<file path="config.mk">
export PLATFORM = ihp-sg13g2
export DESIGN_NAME = dmem_line_responder
export DESIGN_NICKNAME = d
export VERILOG_FILES = /design/src/rtl/dmem_line_responder.sv
export SDC_FILE = /design/constraint.sdc
export NUM_CORES = 1
export LEC_CHECK = 0
export ABC_CLOCK_PERIOD_IN_PS = 2400
export BUFFER_PORTS_ARGS = -buffer_cell sg13g2_buf_2
export CAP_MARGIN = 20
export CORE_MARGIN = 17
export CORE_UTILIZATION = 45
export CTS_BUF_LIST = sg13g2_buf_4 sg13g2_buf_8 sg13g2_buf_16
export CTS_CLUSTER_DIAMETER = 50
export DETAILED_ROUTE_END_ITERATION = 10
export GPL_ROUTABILITY_DRIVEN = 0
export GPL_TIMING_DRIVEN = 0
export PLACE_DENSITY_LB_ADDON = 0.15
export SLEW_MARGIN = 10
export SYNTH_ARGS = -nofsm -noshare
export SYNTH_HDL_FRONTEND = slang
export SYNTH_SLANG_ARGS = --single-unit
</file>
<file path="constraint.sdc">
create_clock -name clk -period 2.4 [get_ports clk]
set_clock_uncertainty 0.1 [all_clocks]
set_input_delay 0.24 -clock clk [delete_from_list [all_inputs] [get_ports clk]]
set_output_delay 0.24 -clock clk [all_outputs]
set_load 0.05 [all_outputs]
</file>
<file path="src/rtl/dmem_line_responder.sv">
// dmem_line_responder
// Memory-side responder for the pipeline MEM-stage data port. Requests are
// served from a single-entry 128-bit line buffer. A miss fills the buffer from
// the line-based physical memory. Every write merges its enabled bytes into the
// buffered line and then writes the whole line back to pmem (write-through).
//
// Ports
//   clk, reset_n      : clock (rising edge) and asynchronous active-low reset
//   mem_read/write    : MEM-stage request strobes (both high is a write)
//   mem_byte_enable   : write byte lanes, [1]=high byte, [0]=low byte
//   mem_address       : byte address; bit 0 is ignored
//   mem_wdata         : write data
//   mem_rdata         : read data, valid while mem_resp=1
//   mem_resp          : one-cycle completion pulse
//   pmem_read/write   : line read / line write request to the pmem arbiter
//   pmem_address      : line-aligned pmem address (low 4 bits zero)
//   pmem_wdata        : line write data (the buffered line)
//   pmem_rdata        : line read data, valid with pmem_resp
//   pmem_resp         : pmem completion pulse
module dmem_line_responder #(
    parameter int ADDR_WIDTH = 16,
    parameter int LINE_WIDTH = 128
) (
    input  logic                  clk,
    input  logic                  reset_n,
    input  logic                  mem_read,
    input  logic                  mem_write,
    input  logic [1:0]            mem_byte_enable,
    input  logic [ADDR_WIDTH-1:0] mem_address,
    input  logic [15:0]           mem_wdata,
    output logic [15:0]           mem_rdata,
    output logic                  mem_resp,
    output logic                  pmem_read,
    output logic                  pmem_write,
    output logic [ADDR_WIDTH-1:0] pmem_address,
    output logic [LINE_WIDTH-1:0] pmem_wdata,
    input  logic [LINE_WIDTH-1:0] pmem_rdata,
    input  logic                  pmem_resp
);

    localparam int TAG_W = ADDR_WIDTH - 4;

    localparam logic [1:0] IDLE      = 2'd0;
    localparam logic [1:0] FILL      = 2'd1;
    localparam logic [1:0] WRITEBACK = 2'd2;
    localparam logic [1:0] RESP      = 2'd3;

    logic [1:0]            state;
    logic [LINE_WIDTH-1:0] buf_data;
    logic [TAG_W-1:0]      buf_tag;
    logic                  buf_valid;

    // Request fields captured at acceptance.
    logic [TAG_W-1:0]      req_tag;
    logic [2:0]            req_idx;
    logic [1:0]            req_be;
    logic [15:0]           req_wdata;
    logic                  pend_write;

    logic                  hit;
    logic                  unused_addr_bit;

    assign unused_addr_bit = mem_address[0];
    assign hit = buf_valid && (buf_tag == mem_address[ADDR_WIDTH-1:4]);

    // Overlay the enabled bytes of a 16-bit word onto one word of a line.
    function automatic logic [LINE_WIDTH-1:0] merge_word(
        input logic [LINE_WIDTH-1:0] line,
        input logic [2:0]            idx,
        input logic [1:0]            be,
        input logic [15:0]           wdata
    );
        logic [LINE_WIDTH-1:0] r;
        r = line;
        if (be[0]) r[{idx, 4'b0000} +: 8] = wdata[7:0];
        if (be[1]) r[{idx, 4'b1000} +: 8] = wdata[15:8];
        return r;
    endfunction

    function automatic logic [15:0] pick_word(
        input logic [LINE_WIDTH-1:0] line,
        input logic [2:0]            idx
    );
        return line[{idx, 4'b0000} +: 16];
    endfunction

    always_ff @(posedge clk or negedge reset_n) begin
        if (!reset_n) begin
            state      <= IDLE;
            buf_data   <= '0;
            buf_tag    <= '0;
            buf_valid  <= 1'b0;
            req_tag    <= '0;
            req_idx    <= '0;
            req_be     <= '0;
            req_wdata  <= '0;
            pend_write <= 1'b0;
            mem_rdata  <= '0;
        end else begin
            case (state)
                IDLE: begin
                    if (mem_read || mem_write) begin
                        req_tag    <= mem_address[ADDR_WIDTH-1:4];
                        req_idx    <= mem_address[3:1];
                        req_be     <= mem_byte_enable;
                        req_wdata  <= mem_wdata;
                        pend_write <= mem_write;
                        if (!hit) begin
                            state <= FILL;
                        end else if (mem_write) begin
                            buf_data <= merge_word(buf_data, mem_address[3:1],
                                                   mem_byte_enable, mem_wdata);
                            state    <= WRITEBACK;
                        end else begin
                            mem_rdata <= pick_word(buf_data, mem_address[3:1]);
                            state     <= RESP;
                        end
                    end
                end
                FILL: begin
                    if (pmem_resp) begin
                        buf_valid <= 1'b1;
                        buf_tag   <= req_tag;
                        if (pend_write) begin
                            buf_data <= merge_word(pmem_rdata, req_idx, req_be, req_wdata);
                            state    <= WRITEBACK;
                        end else begin
                            buf_data  <= pmem_rdata;
                            mem_rdata <= pick_word(pmem_rdata, req_idx);
                            state     <= RESP;
                        end
                    end
                end
                WRITEBACK: begin
                    if (pmem_resp) state <= RESP;
                end
                RESP: begin
                    state <= IDLE;
                end
                default: state <= IDLE;
            endcase
        end
    end

    // pmem controls decode straight from state, so an asynchronous reset
    // withdraws an outstanding request in the same cycle.
    always_comb begin
        mem_resp     = (state == RESP);
        pmem_read    = (state == FILL);
        pmem_write   = (state == WRITEBACK);
        pmem_address = '0;
        pmem_wdata   = '0;
        if (state == FILL || state == WRITEBACK) begin
            pmem_address = {req_tag, 4'b0000};
        end
        if (state == WRITEBACK) begin
            pmem_wdata = buf_data;
        end
    end

endmodule

</file>
<file path="ihp-sg13g2_excerpts/config.mk">
# Some lines of ihp-sg13g2/config.mk
# The design's config.mk overrides what is set with ?=.
export DONT_USE_CELLS += \
sg13g2_lgcp_1 \
sg13g2_sighold \
sg13g2_slgcp_1 \
sg13g2_dfrbp_2
export IO_PLACER_V ?= Metal2
export IO_PLACER_H ?= Metal3
export CORE_MARGIN ?= 17.5
export PLACE_DENSITY ?= 0.65
export MIN_ROUTING_LAYER    ?= Metal2
export MAX_ROUTING_LAYER    ?= Metal5
</file>
<file path="ihp-sg13g2_excerpts/tech.lef">
# Some lines of ihp-sg13g2/lef/sg13g2_tech.lef
LAYER Metal1
  TYPE ROUTING ;
  DIRECTION HORIZONTAL ;
  PITCH 0.42 ;
  WIDTH 0.16 ;
END Metal1
LAYER Metal2
  TYPE ROUTING ;
  DIRECTION VERTICAL ;
  PITCH 0.48 ;
  WIDTH 0.20 ;
END Metal2
LAYER Metal3
  TYPE ROUTING ;
  DIRECTION HORIZONTAL ;
  PITCH 0.42 ;
  WIDTH 0.20 ;
END Metal3
LAYER Metal4
  TYPE ROUTING ;
  DIRECTION VERTICAL ;
  PITCH 0.48 ;
  WIDTH 0.20 ;
END Metal4
LAYER Metal5
  TYPE ROUTING ;
  DIRECTION HORIZONTAL ;
  PITCH 0.42 ;
  WIDTH 0.20 ;
END Metal5
# Some lines of ihp-sg13g2/lef/sg13g2_stdcell.lef
SITE CoreSite
  CLASS CORE ;
  SIZE 0.48 BY 3.78 ;
END CoreSite
</file>
<file path="ihp-sg13g2_excerpts/setRC.tcl">
# Some lines of ihp-sg13g2/setRC.tcl
# kohm/um and pF/um, for estimates until the routed wires are extracted.
set_layer_rc -layer Metal2 -resistance 2.53519E-03 -capacitance 1.69121E-04
set_layer_rc -layer Metal3 -resistance 1.54329E-03 -capacitance 1.82832E-04
set_layer_rc -layer Metal4 -resistance 6.31424E-04 -capacitance 1.66454E-04
set_layer_rc -layer Metal5 -resistance 6.84051E-04 -capacitance 8.57431E-05
set_wire_rc -signal -resistance 2.07259E-03 -capacitance 1.73072E-04
set_wire_rc -clock -resistance 2.48603E-03 -capacitance 1.44812E-04
</file>
<file path="ihp-sg13g2_excerpts/cells.lib">
/* Parts of the Liberty data used for synthesis and timing (excerpt, values as in the source). It
   holds, for a selection of cell families, the type with the most instances after synthesis of the
   first run. It also covers part of the worst setup path after layout of the first run. Delay
   tables are given for some arcs of that path, cut to the rows and columns near its slews and
   loads. Everything else is left out. */
/* ihp-sg13g2/lib/sg13g2_stdcell_typ_1p20V_25C.lib */
library (sg13g2_stdcell_typ_1p20V_25C) {
  delay_model : table_lookup;
  capacitive_load_unit (1,pf);
  leakage_power_unit : "1pW";
  time_unit : "1ns";
  voltage_unit : "1V";
  nom_temperature : 25;
  nom_voltage : 1.2;
  operating_conditions (sg13g2_stdcell_typ_1p20V_25C) {
    process : 1;
    temperature : 25;
    voltage : 1.2;
  }
  lu_table_template (TIMING_DELAY_7x7ds1) {
    variable_1 : input_net_transition;
    variable_2 : total_output_net_capacitance;
  }
  cell (sg13g2_buf_1) {
    area : 7.2576;
    pin (X) {
      direction : "output";
      function : "A";
      timing () {
        related_pin : "A";
        timing_sense : positive_unate;
        timing_type : combinational;
        cell_rise (TIMING_DELAY_7x7ds1) {
          index_1 ("0.0186, 0.0966");
          index_2 ("0.039, 0.0648, 0.108, 0.18");
          values ( \
            "0.158891, 0.230819, 0.350969, 0.551218", \
            "0.192875, 0.26469, 0.385024, 0.585176" \
          );
        }
      }
    }
    pin (A) {
      direction : "input";
      capacitance : 0.00226339;
      rise_capacitance : 0.00229273;
      fall_capacitance : 0.00223405;
    }
  }
  cell (sg13g2_buf_4) {
    area : 14.5152;
    pin (X) {
      direction : "output";
      function : "A";
      timing () {
        related_pin : "A";
        timing_sense : positive_unate;
        timing_type : combinational;
        cell_rise (TIMING_DELAY_7x7ds1) {
          index_1 ("0.0966, 0.174, 0.3294");
          index_2 ("0.001, 0.0936, 0.156");
          values ( \
            "0.112562, 0.189354, 0.233147", \
            "0.142069, 0.221334, 0.264958", \
            "0.186016, 0.270647, 0.313167" \
          );
        }
      }
    }
    pin (A) {
      direction : "input";
      capacitance : 0.00370215;
      rise_capacitance : 0.0038592;
      fall_capacitance : 0.00354511;
    }
  }
  cell (sg13g2_dfrbpq_1) {
    area : 48.9888;
    cell_leakage_power : 510.516;
    pin (Q) {
      direction : "output";
      function : "IQ";
      timing () {
        related_pin : "CLK";
        timing_sense : non_unate;
        timing_type : rising_edge;
        cell_rise (TIMING_DELAY_7x7ds1) {
          index_1 ("0.0186, 0.0966");
          index_2 ("0.001, 0.0234, 0.039");
          values ( \
            "0.156312, 0.221556, 0.264872", \
            "0.193883, 0.259702, 0.303134" \
          );
        }
      }
    }
    pin (CLK) {
      direction : "input";
      capacitance : 0.00276968;
      rise_capacitance : 0.00296935;
      fall_capacitance : 0.00253673;
    }
    pin (D) {
      direction : "input";
      capacitance : 0.00141962;
      rise_capacitance : 0.00140953;
      fall_capacitance : 0.00142972;
    }
    pin (RESET_B) {
      direction : "input";
      capacitance : 0.00508666;
      rise_capacitance : 0.00509659;
      fall_capacitance : 0.00507838;
    }
    ff (IQ,IQN) {
      clear : "RESET_B'";
      clocked_on : "CLK";
      next_state : "D";
    }
  }
  cell (sg13g2_mux2_1) {
    area : 18.144;
    cell_leakage_power : 246.339;
    pin (X) {
      direction : "output";
      function : "(!S*A0)+(S*A1)";
      timing () {
        related_pin : "A0";
        timing_sense : positive_unate;
        timing_type : combinational;
        cell_rise (TIMING_DELAY_7x7ds1) {
          index_1 ("0.174, 0.3294, 0.6408");
          index_2 ("0.001, 0.0234");
          values ( \
            "0.136505, 0.207222", \
            "0.170835, 0.242963", \
            "0.218396, 0.296652" \
          );
        }
      }
    }
    pin (A0) {
      direction : "input";
      capacitance : 0.00278055;
      rise_capacitance : 0.00282301;
      fall_capacitance : 0.00273808;
    }
    pin (A1) {
      direction : "input";
      capacitance : 0.00288461;
      rise_capacitance : 0.0029269;
      fall_capacitance : 0.00284232;
    }
    pin (S) {
      direction : "input";
      capacitance : 0.00505031;
      rise_capacitance : 0.00509659;
      fall_capacitance : 0.00500403;
    }
  }
  cell (sg13g2_nand3_1) {
    area : 9.072;
    cell_leakage_power : 87.1848;
    pin (Y) {
      direction : "output";
      function : "!(A*B*C)";
    }
    pin (A) {
      direction : "input";
      capacitance : 0.00287977;
      rise_capacitance : 0.00291574;
      fall_capacitance : 0.0028438;
    }
    pin (B) {
      direction : "input";
      capacitance : 0.00300949;
      rise_capacitance : 0.00311491;
      fall_capacitance : 0.00290407;
    }
    pin (C) {
      direction : "input";
      capacitance : 0.00297917;
      rise_capacitance : 0.00310025;
      fall_capacitance : 0.00285809;
    }
  }
  cell (sg13g2_nor2_1) {
    area : 7.2576;
    pin (Y) {
      direction : "output";
      function : "!(A+B)";
      timing () {
        related_pin : "B";
        timing_sense : negative_unate;
        timing_type : combinational;
        cell_fall (TIMING_DELAY_7x7ds1) {
          index_1 ("0.0186, 0.0966");
          index_2 ("0.001, 0.0234");
          values ( \
            "0.0219387, 0.0737406", \
            "0.0431965, 0.119781" \
          );
        }
      }
    }
    pin (A) {
      direction : "input";
      capacitance : 0.00304068;
      rise_capacitance : 0.00301218;
      fall_capacitance : 0.00306918;
    }
    pin (B) {
      direction : "input";
      capacitance : 0.00291906;
      rise_capacitance : 0.00299277;
      fall_capacitance : 0.00284534;
    }
  }
  cell (sg13g2_nor4_1) {
    area : 10.8864;
    pin (Y) {
      direction : "output";
      function : "!(A+B+C+D)";
      timing () {
        related_pin : "C";
        timing_sense : negative_unate;
        timing_type : combinational;
        cell_rise (TIMING_DELAY_7x7ds1) {
          index_1 ("0.0186, 0.0966");
          index_2 ("0.001, 0.0234");
          values ( \
            "0.0976314, 0.364548", \
            "0.121566, 0.390387" \
          );
        }
      }
    }
    pin (A) {
      direction : "input";
      capacitance : 0.00298675;
      rise_capacitance : 0.0029524;
      fall_capacitance : 0.00302109;
    }
    pin (B) {
      direction : "input";
      capacitance : 0.003003;
      rise_capacitance : 0.00299387;
      fall_capacitance : 0.00301212;
    }
    pin (C) {
      direction : "input";
      capacitance : 0.00297233;
      rise_capacitance : 0.00298617;
      fall_capacitance : 0.00295848;
    }
    pin (D) {
      direction : "input";
      capacitance : 0.00283259;
      rise_capacitance : 0.00292446;
      fall_capacitance : 0.00274073;
    }
  }
}
</file>
== Word-level counts from Yosys, hierarchy flattened ==
Cells that the tools add are included.

* Bits in registers: 193
* Logic and storage cells: 81

* $add $sub $neg: 4
* Equality and inequality tests: 11
* Shift operators: 10
* Muxes and demuxes: 36
* Reduce and logical (&&, ||, !) cells: 10

{| class="wikitable"
|+ Operator list
! kind !! count
|-
| $mux 128 || 17
|-
| $bwmux 128 || 4
|-
| $shift 8x9->128 const A || 4
|-
| $shiftx 8x9->128 || 4
|-
| $pmux 128 s2 || 1
|-
| $shiftx 128x8->16 || 2
|-
| $mux 16 || 6
|-
| $neg 7->9 || 4
|-
| $pmux 16 s2 || 1
|-
| $eq 12x12->1 || 1
|-
| $ne 2x2->1 const B || 5
|-
| $mux 2 || 4
|-
| $pmux 2 s4 || 1
|-
| $reduce_and 6->1 || 1
|-
| $reduce_and 5->1 || 1
|-
| $eq 2x2->1 const B || 2
|-
| $ne 2x1->1 const B || 2
|-
| $reduce_and 2->1 || 2
|-
| $reduce_and 3->1 || 1
|-
| $eq 2x1->1 const B || 1
|-
| $logic_not 2->1 || 1
|-
| $logic_or 1x1->1 || 2
|-
| $mux 1 || 2
|-
| $reduce_bool 2->1 || 1
|-
| $logic_and 1x1->1 || 1
|}

== Longest topological paths before layout ==
Gate-level depths: netlist of the first run.

* Depth after elaboration: 14
* Depth in mapped cells: 10
* Mapped depth without buffers: 6

== Worst setup path after synthesis of the first run ==
No wires, ideal clock.

* Path kind: register -> output
* Start point: register state[1]
* End point: output port pmem_address[10]
* Data arrival time: 1.084 ns
* Required time: 2.060 ns
* Path slack: 0.976 ns
* Cell stages (with the launch flop): 11
* Cell sequence: dfrbpq_1 > buf_8 > nand2b_2 > buf_8 > inv_8 > buf_8 > buf_8 > or2_1 > buf_2 > buf_4 > and2_1

* Word-level cells in the longest chain between the ends: 3
* Elaborated cells between the ends (all ways): 4
* Classes of those cells: eq/ne (2); mux (1); reduce/logical (1)

{| class="wikitable"
|+ Ends and longest elaborated chain
! element !! line !! text
|-
| start: declaration || 48 || <nowiki>logic [1:0] state;</nowiki>
|-
| start signal: assignment || 89 || <nowiki>state <= IDLE;</nowiki>
|-
| start signal: assignment || 109 || <nowiki>state <= FILL;</nowiki>
|-
| start signal: assignment || 113 || <nowiki>state <= WRITEBACK;</nowiki>
|-
| $eq 2x1->1 or $eq 2x2->1 (tied branches) || 153 || <nowiki>if (state == FILL || state == WRITEBACK) begin</nowiki>
|-
| $logic_or 1x1->1 (*) || 153 ||
|-
| $mux 16 (*) || 153 ||
|-
| end: declaration || 35 || <nowiki>output logic [ADDR_WIDTH-1:0] pmem_address,</nowiki>
|}

Every way passes the cells marked *; elsewhere a longest branch is shown, timed or not.

== Worst setup path in the final report of the first run ==
* Start point: register req_idx[0]
* End point: register mem_rdata[11]

* Word-level cells in the longest chain between the ends: 4

{| class="wikitable"
|+ Ends and longest elaborated chain
! element !! line !! text
|-
| start: declaration || 55 || <nowiki>logic [2:0] req_idx;</nowiki>
|-
| start signal: assignment || 104 || <nowiki>req_idx <= mem_address[3:1];</nowiki>
|-
| $shiftx 128x8->16 || 84 || <nowiki>return line[{idx, 4'b0000} +: 16];</nowiki>
|-
| $mux 16 || 124 || <nowiki>if (pend_write) begin</nowiki>
|-
| $mux 16 || 121 || <nowiki>if (pmem_resp) begin</nowiki>
|-
| $pmux 16 s2 || 100 || <nowiki>case (state)</nowiki>
|-
| end signal: assignment || 115 || <nowiki>mem_rdata <= pick_word(buf_data, mem_address[3:1]);</nowiki>
|-
| end signal: assignment || 129 || <nowiki>mem_rdata <= pick_word(pmem_rdata, req_idx);</nowiki>
|-
| end: declaration || 31 || <nowiki>output logic [15:0] mem_rdata,</nowiki>
|}

Every way passes these cells. The select of a mux whose other input is x is not followed.
A chain may end at the register's enable or synchronous reset.

== Use of the excerpt's cells after synthesis of the first run ==
{| class="wikitable"
|+ Cells by type
! cell !! count !! area (sq um)
|-
| nand3_1 || 217 || 1,968.6
|-
| mux2_1 || 197 || 3,574.4
|-
| dfrbpq_1 || 193 || 9,454.8
|-
| nor2_1 || 74 || 537.1
|-
| buf_4 || 54 || 783.8
|-
| buf_1 || 37 || 268.5
|-
| nor4_1 || 18 || 196.0
|-
| other types (31) || 726 || 9,181.4
|-
| total || 1,516 || 25,964.6
|}

== Worst setup path after layout of the first run, arc by arc ==
Loads are pin plus wire capacitance. Wire resistance can move a delay away from a plain table lookup.

* Path kind: register -> register
* Clock arrival at the launching flip-flop: 0.3841 ns

{| class="wikitable"
|+ Arcs
! cell !! pins !! edges !! wire delay to the input (ns) !! slew at the input (ns) !! load (pF) !! arc delay (ns) !! output arrival (ns)
|-
| dfrbpq_1 || CLK->Q || rise->rise || 0.0000 || 0.0348 || 0.0035 || 0.1715 || 0.5556
|-
| buf_2 || A->X || rise->rise || 0.0000 || 0.0263 || 0.0165 || 0.0835 || 0.6392
|-
| buf_8 || A->X || rise->rise || 0.0002 || 0.0440 || 0.0167 || 0.0743 || 0.7136
|-
| buf_1 || A->X || rise->rise || 0.0002 || 0.0228 || 0.0555 || 0.2062 || 0.9200
|-
| buf_4 || A->X || rise->rise || 0.0008 || 0.2304 || 0.0478 || 0.1986 || 1.1194
|-
| buf_1 || A->X || rise->rise || 0.0002 || 0.0689 || 0.1486 || 0.4834 || 1.6030
|-
| mux4_1 || S0->X || rise->rise || 0.0062 || 0.6043 || 0.0096 || 0.3226 || 1.9317
|-
| nor2_1 || B->Y || rise->fall || 0.0002 || 0.0707 || 0.0120 || 0.0694 || 2.0013
|-
| nor4_1 || C->Y || fall->rise || 0.0002 || 0.0891 || 0.0144 || 0.2800 || 2.2816
|-
| mux2_1 || A0->X || rise->rise || 0.0003 || 0.2905 || 0.0025 || 0.1670 || 2.4488
|}

* Data arrival time: 2.4488 ns
* Required time: 2.5617 ns
* Path slack: 0.1129 ns

==> impl_metrics.tcl, run 1 <==
set metrics [dict create \
    synthDistinctLibCells 38 \
    worstSetupEndpointType "flip-flop" \
    grt_max_degree 17 \
    max_freq_ghz 0.437 \
    setup_viol_count_final 0 \
    synth.most_common_cell "nand3_1" \
    power.density_nw_per_um2 610 \
    ant_nets 0 \
    timing.rr.start "req_idx[0]" \
    crit_buf_inv 5 \
    final_util_pct 55.4 \
    swShare_pct 35.4 \
    num_antenna_cells 0 \
    reg2reg_setup_slack_ns 0.11 \
    min_to "pend_write" \
    wl_metal4_mm 8.08 \
    cp_top_family "buffers and inverters" \
    firstDrtPassIters 5 \
    drv_fanout 1 \
    vias 14180 \
    finalCritPeriodShare_pct 95.3 \
    layout-drive-gt1-share_pct 28.1 \
    timing.final.hold_violations 0 \
    route.detailed.drc 0 \
    initial_core_util_pct 45.5 \
    wl_metal3_mm 43.1 \
    postCtsSetupRepairBufs 0 \
    yosysTopAreaCellShare_pct 36.4 \
    viasPerCell 7.02 \
    cp.required_ns 2.56 \
    cts_tree "done" \
    violations "max-fanout violations" \
    synth_area_leader_cell "dfrbpq_1" \
    core_um2 57000 \
    power_frac_seq_pct 36.3 \
    totalWireLength_mm 92.8 \
    syn_inst 1516 \
    grt_antenna_before_repair 0 \
    dieArea_um2 75200 \
    cts_root_buf "buf_8" \
    clk_latency_ns 0.39 \
    finalMaxSlewViolations 0 \
    clk_pin_slew_ns 0.03 \
    h-tree-depth 5 \
    num_tap_cells 0 \
    combPwrFrac_pct 47.7 \
    max_stage_delay_ns 0.48 \
    min_path_cells 4 \
    wl_metal2_mm 41.0 \
    syn_to_final_growth_pct 21.7 \
    outcome "complete, but fails checks" \
    io_buffers 301 \
    yosys_most_used_dff "dfrbpq_1" \
    grt_usage_pct 15.7 \
    critPathLaunchType "flip-flop" \
    critical_path_class "flip-flop to flip-flop" \
    ir_drop_mv 46.1 \
    core.rowCount 63 \
    first_iter_violations 1167 \
    path_max_fanout 8 \
    grt_pass1_vias 14222 \
    p_sw_mw 6.83 \
    p_int_mw 12.5 \
    crit_chain "buf_2, buf_8, buf_1, buf_4, buf_1, mux4_1, nor2_1, nor4_1, mux2_1" \
    hold_path_class "input port to flip-flop" \
    fp.dieW_um 274 \
    synth.avg_cell_area_um2 17.1 \
    arrival_ns 2.45 \
    relSlewSlack_pct 70.3 \
    clkPwrFrac_pct 16.0 \
    cp_common_cell "buf_1" \
    yosys_warnings 1 \
    synth_area_um2 26000 \
    synth_common_cells "nand3_1 (217), mux2_1 (197), dfrbpq_1 (193)" \
    synth-seq-cells 193 \
    startpoint "req_idx[0]" \
    timing.rr.end "mem_rdata[11]" \
    clkSinkCount 193 \
    clockBufferDepth 3 \
    avgRoutedWirePerCell_um 45.9 \
    ys_top_cells_by_area "dfrbpq_1 (36%), mux2_1 (14%), mux4_1 (9.4%)" \
    die_y_um 274 \
    cts_buffers 49 \
    drv_cap 0 \
    p_total_mw 19.3 \
    grt_pass1_wl_mm 127 \
    p_leak_nw 1820 \
    slowest_stage "buf_1" \
    rr_worst_depth 9 \
    rsz0062_at_grt "false" \
    dp_hpwl_mm 74.3 \
    overflow 0 \
    final_nets 2189 \
    yosysSeqAreaShare_pct 36.4 \
    fin_crit_ns 2.29 \
    fin_hold_ws_ns 0.0416 \
    worstMarginPinSlew_ns 0.744 \
    io_pins 330 \
    hold_start "mem_write" \
]
-- sequential cells by signal, indices dropped and copies added (netlist names) --
signal and flops:
state 2, req_wdata 16, pend_write 1, buf_tag 12
buf_valid 1, req_idx 3, buf_data 128, mem_rdata 16
req_be 2, req_tag 12
-- placed cells by master, fill, tap and decap left out, types with 8 or more instances in the layout --
cell type | synthesis | final
buf_2 | 70 | 371
nand3_1 | 217 | 217
mux2_1 | 197 | 197
dfrbpq_1 | 193 | 193
buf_1 | 37 | 160
and2_1 | 155 | 155
nand2_1 | 128 | 128
buf_8 | 41 | 79
nor2_1 | 74 | 74
mux4_1 | 64 | 64
buf_4 | 54 | 61
o21ai_1 | 49 | 49
inv_1 | 47 | 48
a22oi_1 | 35 | 35
nor3_1 | 21 | 21
nor4_1 | 18 | 18
buf_16 | 1 | 17
a21oi_2 | 17 | 17
dlygate4sd3_1 | 0 | 16
xor2_1 | 12 | 12
nand3b_1 | 11 | 11
nand2b_1 | 11 | 11
or2_1 | 10 | 10
a21o_1 | 10 | 10
nor4_2 | 9 | 9
a21oi_1 | 8 | 8
-- worst max path at each step --
stage          depth (start not counted)          endpoint  slack (ns)
6_report                               9     mem_rdata[11]        0.11
3_5_place_dp                          15  pmem_address[10]       -0.21
3_3_place_gp                           1     buf_data[115]       -0.67
5_1_grt                                9     mem_rdata[11]        0.01
4_1_cts                               15  pmem_address[10]        0.01
2_1_floorplan                         10  pmem_address[10]        0.98
-- cells by family (layout without fill, tap and decap cells) --
| family | after synthesis | after routing | synth area share [%] |
|---|---|---|---|
| and+or+nand+nor | 677 | 677 | 23.3 |
| muxes | 262 | 262 | 23.2 |
| buffers and inverters | 252 | 754 | 11.5 |
| DFF | 193 | 193 | 36.4 |
| AOI/OAI and AO/OA | 119 | 119 | 4.89 |
| xor gates and xnor gates | 12 | 12 | 0.671 |
| other | 1 | 4 | 0.0280 |
-- worst reg2reg max path: stages, from the launching register on --
cell      delay, ns
dfrbpq_1       0.17
buf_2          0.08
buf_8          0.07
buf_1          0.21
buf_4          0.20
buf_1          0.48
mux4_1         0.33
nor2_1         0.07
nor4_1         0.28
mux2_1         0.17
-- layer usage --
metal   share of wire, %  vias up  track usage [%]
Metal5              0.71        -            0.280
Metal4               8.7       45             1.89
Metal2                44     6747             35.5
Metal3                46      905             26.1
Metal1                 -     6483                -
-- final cells by class --
class | instances | area [µm²]
fill | 3176 | 25400
multi-input combinational | 1070 | 13500
sequential | 193 | 9450
timing repair buffer | 452 | 4100
buffer | 203 | 2700
clock buffer | 49 | 1500
inverter | 49 | 281
tie | 4 | 29.0
clock inverter | 1 | 5.44
-- power by group through the flow --
stage	registers, mW	logic, mW	clock network (mW)
final	7.00	9.20	3.09
after global placement	7.03	8.37	0
after floorplan	7.00	5.89	0
after global routing	7.11	9.62	3.20
after detailed placement	7.03	8.85	0
after CTS	6.98	9.01	3.06
-- metrics by stage --
step / setup WS [ns] / instances / TNS [ns] / instance area [µm²]
2_1_floorplan: 0.976 / 1519 / 0 / 26000
3_3_place_gp: -0.672 / 1820 / -114.62 / 28700
3_5_place_dp: -0.211 / 1955 / -2.22 / 29700
4_1_cts: 0.0132 / 2021 / 0 / 31600
5_1_grt: 0.0148 / 2021 / 0 / 31600
6_report: 0.113 / 2021 / 0 / 31600
-- timing repair --
| item | in CTS | in global routing |
|---|---|---|
| hold buffers | 16 | 0 |
| hold endpoints to repair | 16 | 0 |
| pin swaps | 1 | 1 |
| resized for setup | 18 | 11 |
| endpoints found under the setup margin | 20 | 50 |
(Power assumes the default switching activity.)
==> run 2, diff against run 1 <==
- ABC_AREA: not set -> 1
==> impl_metrics.tcl, run 2 <==
set metrics [dict create \
    critPathLaunchType "flip-flop" \
    synthDistinctLibCells 31 \
    num_antenna_cells 0 \
    dieArea_um2 75500 \
    clkSinkCount 193 \
    totalWireLength_mm 108 \
    min_path_cells 3 \
    final_cell_mix "nand2_1 (541), nand3_1 (404), buf_2 (398), buf_1 (245), dfrbpq_1 (193)" \
    fin_area_um2 32000 \
    p_sw_mw 7.56 \
    syn_to_final_growth_pct 22.4 \
    grt_max_degree 17 \
    synth_common_cells "nand2_1 (541), nand3_1 (404), dfrbpq_1 (193)" \
    synth.most_common_cell "nand2_1" \
    avgRoutedWirePerCell_um 41.0 \
    relSlewSlack_pct 82.8 \
    arrival_ns 1.99 \
    finalMaxSlewViolations 0 \
    drv_fanout 1 \
    critical_path_class "flip-flop to output pin" \
    max_stage_delay_ns 0.21 \
    violations "max-fanout violations" \
    overflow 0 \
    grt_usage_pct 18.2 \
    core_um2 57300 \
    timing.final.hold_violations 0 \
    worstSetupEndpointType "output pin" \
    largest_register_ffs 128 \
    final_common_cell "nand2_1" \
    place_area_um2 30100 \
    hold_start "mem_byte_enable[1]" \
    power.density_nw_per_um2 575 \
    rsz0062_at_grt "false" \
    max_freq_ghz 0.428 \
    worstMarginPinSlew_ns 0.432 \
    cts_root_buf "buf_8" \
    ir_drop_mv 16.5 \
    layout-drive-gt1-share_pct 21.4 \
    fin_ws_ns 0.0651 \
    fin_tns_setup_ns 0 \
    drv_cap 0 \
    cp_common_cell "buf_1" \
    synth.avg_cell_area_um2 12.5 \
    combPwrFrac_pct 46.8 \
    grt_antenna_before_repair 0 \
    dp_hpwl_mm 90.2 \
    postCtsSetupRepairBufs 0 \
    fin_crit_ns 2.33 \
    synth-seq-cells 193 \
    crit_chain "buf_4, inv_2, nor2_1, inv_2, buf_1, buf_1, buf_1, buf_2, nor2b_1, buf_2" \
    route.detailed.drc 0 \
    vias 18412 \
    p_int_mw 10.8 \
    rr_worst_depth 15 \
    slowest_stage "buf_1" \
    yosysSeqAreaShare_pct 36.2 \
    core.rowCount 63 \
    initial_core_util_pct 45.6 \
    clockBufferDepth 3 \
    p_leak_nw 1750 \
    yosysTopAreaCellShare_pct 36.2 \
    swShare_pct 41.2 \
    outcome "complete, but fails checks" \
    first_iter_violations 2198 \
    wl_metal2_mm 41.3 \
    cts_buffers 49 \
    largest_registers "buf_data: 128 flops, mem_rdata: 16 flops, req_wdata: 16 flops" \
    clk_latency_ns 0.39 \
    startpoint "state[1]" \
    firstDrtPassIters 5 \
    wl_metal4_mm 15.5 \
    syn_inst 2093 \
    io_pins 330 \
    wl_metal3_mm 48.7 \
    grt_pass1_wl_mm 149 \
    final_nets 2808 \
    die_y_um 275 \
    setup_viol_count_final 0 \
    power_frac_seq_pct 36.3 \
    dp_slack_ns 0.0100 \
    synth_area_um2 26100 \
    num_tap_cells 0 \
    h-tree-depth 5 \
    cts_tree "done" \
    io_buffers 308 \
    yosys_most_used_dff "dfrbpq_1" \
    clkPwrFrac_pct 16.9 \
    fp.dieW_um 275 \
    timing.rr.start "state[1]" \
    yosys_warnings 1 \
    viasPerCell 6.97 \
    synth_area_leader_cell "dfrbpq_1" \
    ant_nets 0 \
    ys_top_cells_by_area "dfrbpq_1 (36%), nand2_1 (15%), nand3_1 (14%)" \
    clk_pin_slew_ns 0.03 \
    finalCritPeriodShare_pct 97.3 \
    hold_path_class "input port to flip-flop" \
    grt_pass1_vias 17751 \
    cp.required_ns 2.06 \
    regMostFlops "buf_data" \
    path_max_fanout 8 \
]
==> run 2: cell count changes in the layout (fill, tap and decap cells not counted), sizes merged, moves of 29 or more <==
cell	before	now
a22oi	35	100
nand3	217	404
and2	155	2
nand4	4	33
buf	688	754
mux4	64	0
nor2b	2	138
mux2	198	0
o21ai	49	126
nand2	131	551
inv	50	103
a21oi	25	93
==> run 2: path summary, 6_finish.rpt <==
kind                             endpoint  slack (ns)
setup / recovery           pmem_wdata[26]        0.07
hold / removal                  req_be[1]        0.03
setup reg to reg            buf_data[126]        0.11
hold reg to reg                 buf_valid        0.18
max in group asynchronous    buf_data[76]        1.04
min in group asynchronous      req_idx[2]        0.15
==> run 2: critical path: cells and delay by family (launching register included) <==
family / cells / cell delay (ns)
buf+inv: 8 / 1.15
flops: 1 / 0.17
simple gates: 2 / 0.29
==> run 2: stage by stage <==
stage               cells  power [mW]  hold WS (ns)  utilization [%]
CTS                  2639        18.0      0.000147             55.8
global placement     2404        14.4         0.172             50.5
floorplan            2096        11.7         0.163                -
finish               2640        18.4        0.0283             55.8
detailed placement   2572        14.9         0.179             52.6
global route         2640        19.0        0.0336             55.8
==> run 2: area by class of cell <==
cell class                 instances  area (µm²)
fill                            3400       25300
multi-input combinational       1569       13600
sequential                       193        9450
timing repair buffer             494        4310
buffer                           228        2490
clock buffer                      49        1500
inverter                         102         604
tie                                4        29.0
clock inverter                     1        5.44
==> run 2: what timing repair did <==
item                                    CTS  global route
endpoints found under the setup margin    0            44
gates resized for setup                   0            11
hold endpoints to repair                 17             0
hold buffers                             17             0
==> run 2: power by group through the flow <==
stage / sequential [mW] / combinational (mW) / clock (mW)
global placement: 6.70 / 7.66 / 0
CTS: 6.65 / 8.26 / 3.09
floorplan: 6.63 / 5.04 / 0
detailed placement: 6.69 / 8.21 / 0
global route: 6.75 / 9.01 / 3.22
finish: 6.67 / 8.59 / 3.11
==> run 2: routing by layer <==
layer	global-route usage, %	share of wire [%]
Metal4	4.43	14
Metal5	0.926	2.5
Metal3	29.8	45
Metal2	39.0	38
==> run 2: cell families (layout without fill, tap and decap cells) <==
group	Yosys count	count (layout)	share of synthesized area, %
other	1	4	0.0278
buffers and inverters	330	874	11.9
XOR/XNOR	9	9	0.500
AO/OA/AOI/OAI	326	326	12.2
AND/OR/NAND/NOR	1234	1234	39.2
flip-flops	193	193	36.2
==> run 3, diff against run 2 <==
- ABC_AREA: 1 -> not set
- CORE_UTILIZATION: 45 -> 55
==> impl_metrics.tcl, run 3 (synthesis gave the netlist of run 1 again) <==
set metrics [dict create \
    hold_path_class "input port to flip-flop" \
    totalWireLength_mm 88.8 \
    violations "max-fanout violations" \
    grt_pass1_vias 14335 \
    layout-drive-gt1-share_pct 28.1 \
    critical_path_class "flip-flop to flip-flop" \
    die_y_um 251 \
    power.density_nw_per_um2 609 \
    cts_buffers 49 \
    largest_registers "buf_data: 128 flops, mem_rdata: 16 flops, req_wdata: 16 flops" \
    final_nets 2189 \
    grt_antenna_before_repair 0 \
    finalMaxSlewViolations 0 \
    drv_cap 0 \
    arrival_ns 2.50 \
    largest_register_ffs 128 \
    worstSetupEndpointType "flip-flop" \
    wl_metal4_mm 8.76 \
    clk_pin_slew_ns 0.03 \
    ant_nets 0 \
    io_buffers 301 \
    grt_max_degree 17 \
    dp_hpwl_mm 70.6 \
    clkSinkCount 193 \
    clockBufferDepth 3 \
    cts_tree "done" \
    avgRoutedWirePerCell_um 43.9 \
    critPathLaunchType "flip-flop" \
    rsz0062_at_grt "false" \
    outcome "complete, but fails checks" \
    regMostFlops "buf_data" \
    final_cell_mix "buf_2 (369), nand3_1 (217), mux2_1 (197), dfrbpq_1 (193), buf_1 (163)" \
    fin_area_um2 31600 \
    core.rowCount 56 \
    fin_hold_ws_ns 0.0241 \
    max_freq_ghz 0.428 \
    setup_viol_count_final 0 \
    place_area_um2 29700 \
    relSlewSlack_pct 74.0 \
    p_leak_nw 1140 \
    fill_cells 2232 \
    initial_core_util_pct 56.5 \
    ir_drop_mv 13.4 \
    clk_latency_ns 0.38 \
    syn_to_final_growth_pct 21.7 \
    worstMarginPinSlew_ns 0.651 \
    firstDrtPassIters 5 \
    cp.required_ns 2.56 \
    finalCritPeriodShare_pct 97.3 \
    wl_metal3_mm 40.4 \
    path_max_fanout 8 \
    route.detailed.drc 0 \
    grt_pass1_wl_mm 123 \
    drv_fanout 1 \
    viasPerCell 7.11 \
    final_common_cell "buf_2" \
    core_um2 45900 \
    cts_root_buf "buf_8" \
    grt_usage_pct 18.0 \
    num_tap_cells 0 \
    fin_crit_ns 2.33 \
    timing.final.hold_violations 0 \
    fp.dieW_um 251 \
    dieArea_um2 63100 \
    h-tree-depth 5 \
    overflow 0 \
    vias 14364 \
    io_pins 330 \
    wl_metal2_mm 38.2 \
    fin_ws_ns 0.0654 \
    dp_slack_ns -0.159 \
    first_iter_violations 1498 \
    num_antenna_cells 0 \
]
-- run 3: changes by cell type in the layout (fill, tap and decap cells not counted), moves of 64 or more --
cell     before  now
a21oi_1      92    8
a22oi_1     100   35
and2_1        2  153
buf_1       245  163
mux2_1        0  197
mux4_1        0   64
nand2_1     541  128
nand3_1     404  217
nor2b_1     128    2
o21ai_1     126   49
-- run 3: metrics by stage --
stage               total power [mW]  cells  setup TNS (ns)  utilization, %
floorplan                       12.9   1519               0               -
global placement                15.2   1820         -101.75            62.5
detailed placement              15.8   1956           -1.40            64.7
CTS                             18.9   2021               0            68.7
global route                    19.9   2021               0            68.8
finish                          19.2   2021               0            68.8
-- run 3: power by group --
part	switching (mW)	total, mW	internal, mW
registers	0.666	7.03	6.36
clock network	1.10	3.08	1.98
logic	5.01	9.13	4.12
total	6.78	19.2	12.5
-- run 3: layer usage --
layer | up-vias | share of wire, % | GRT usage, %
Metal5 | - | 1.5 | 0.740
Metal1 | 6478 | - | -
Metal3 | 1031 | 46 | 30.0
Metal2 | 6767 | 43 | 39.8
Metal4 | 88 | 9.9 | 2.77
-- run 3: worst paths after layout --
path                                       to    startpoint  cells after the start  slack (ns)
worst max-delay path             mem_rdata[7]    req_idx[0]                     11        0.07
worst min-delay path               pend_write      mem_read                      4        0.02
worst max register to register   mem_rdata[7]    req_idx[0]                     11        0.07
worst min register to register   mem_rdata[7]  mem_rdata[7]                      1        0.22
max in group asynchronous       buf_data[110]       reset_n                      5        1.26
min in group asynchronous        req_wdata[9]       reset_n                      3        0.32
-- run 3: area by class of cell --
| type | instances | area, µm² | area share (%) |
|---|---|---|---|
| Tie cell | 4 | 29.0 | 0.0919 |
| Sequential cell | 193 | 9450 | 29.9 |
| Clock buffer | 49 | 1500 | 4.76 |
| Buffer | 202 | 2690 | 8.51 |
| Clock inverter | 1 | 5.44 | 0.0172 |
| Multi-Input combinational cell | 1070 | 13500 | 42.8 |
| Inverter | 49 | 281 | 0.890 |
| Timing Repair Buffer | 453 | 4110 | 13.0 |
-- run 3: timing repair --
action / CTS / global route
setup buffers: 0 / 0
endpoints found under the hold margin: 15 / 0
setup endpoints to repair: 20 / 40
resized for setup: 18 / 14
pin swaps: 1 / 1
hold buffers: 15 / 0
-- run 3: critical path: stages, from the launching register on --
cell	delay, ns
dfrbpq_1	0.17
buf_2	0.09
buf_8	0.08
buf_1	0.19
buf_8	0.13
buf_1	0.31
buf_4	0.22
buf_1	0.34
mux4_1	0.17
nor2_1	0.04
nor4_1	0.21
mux2_1	0.16
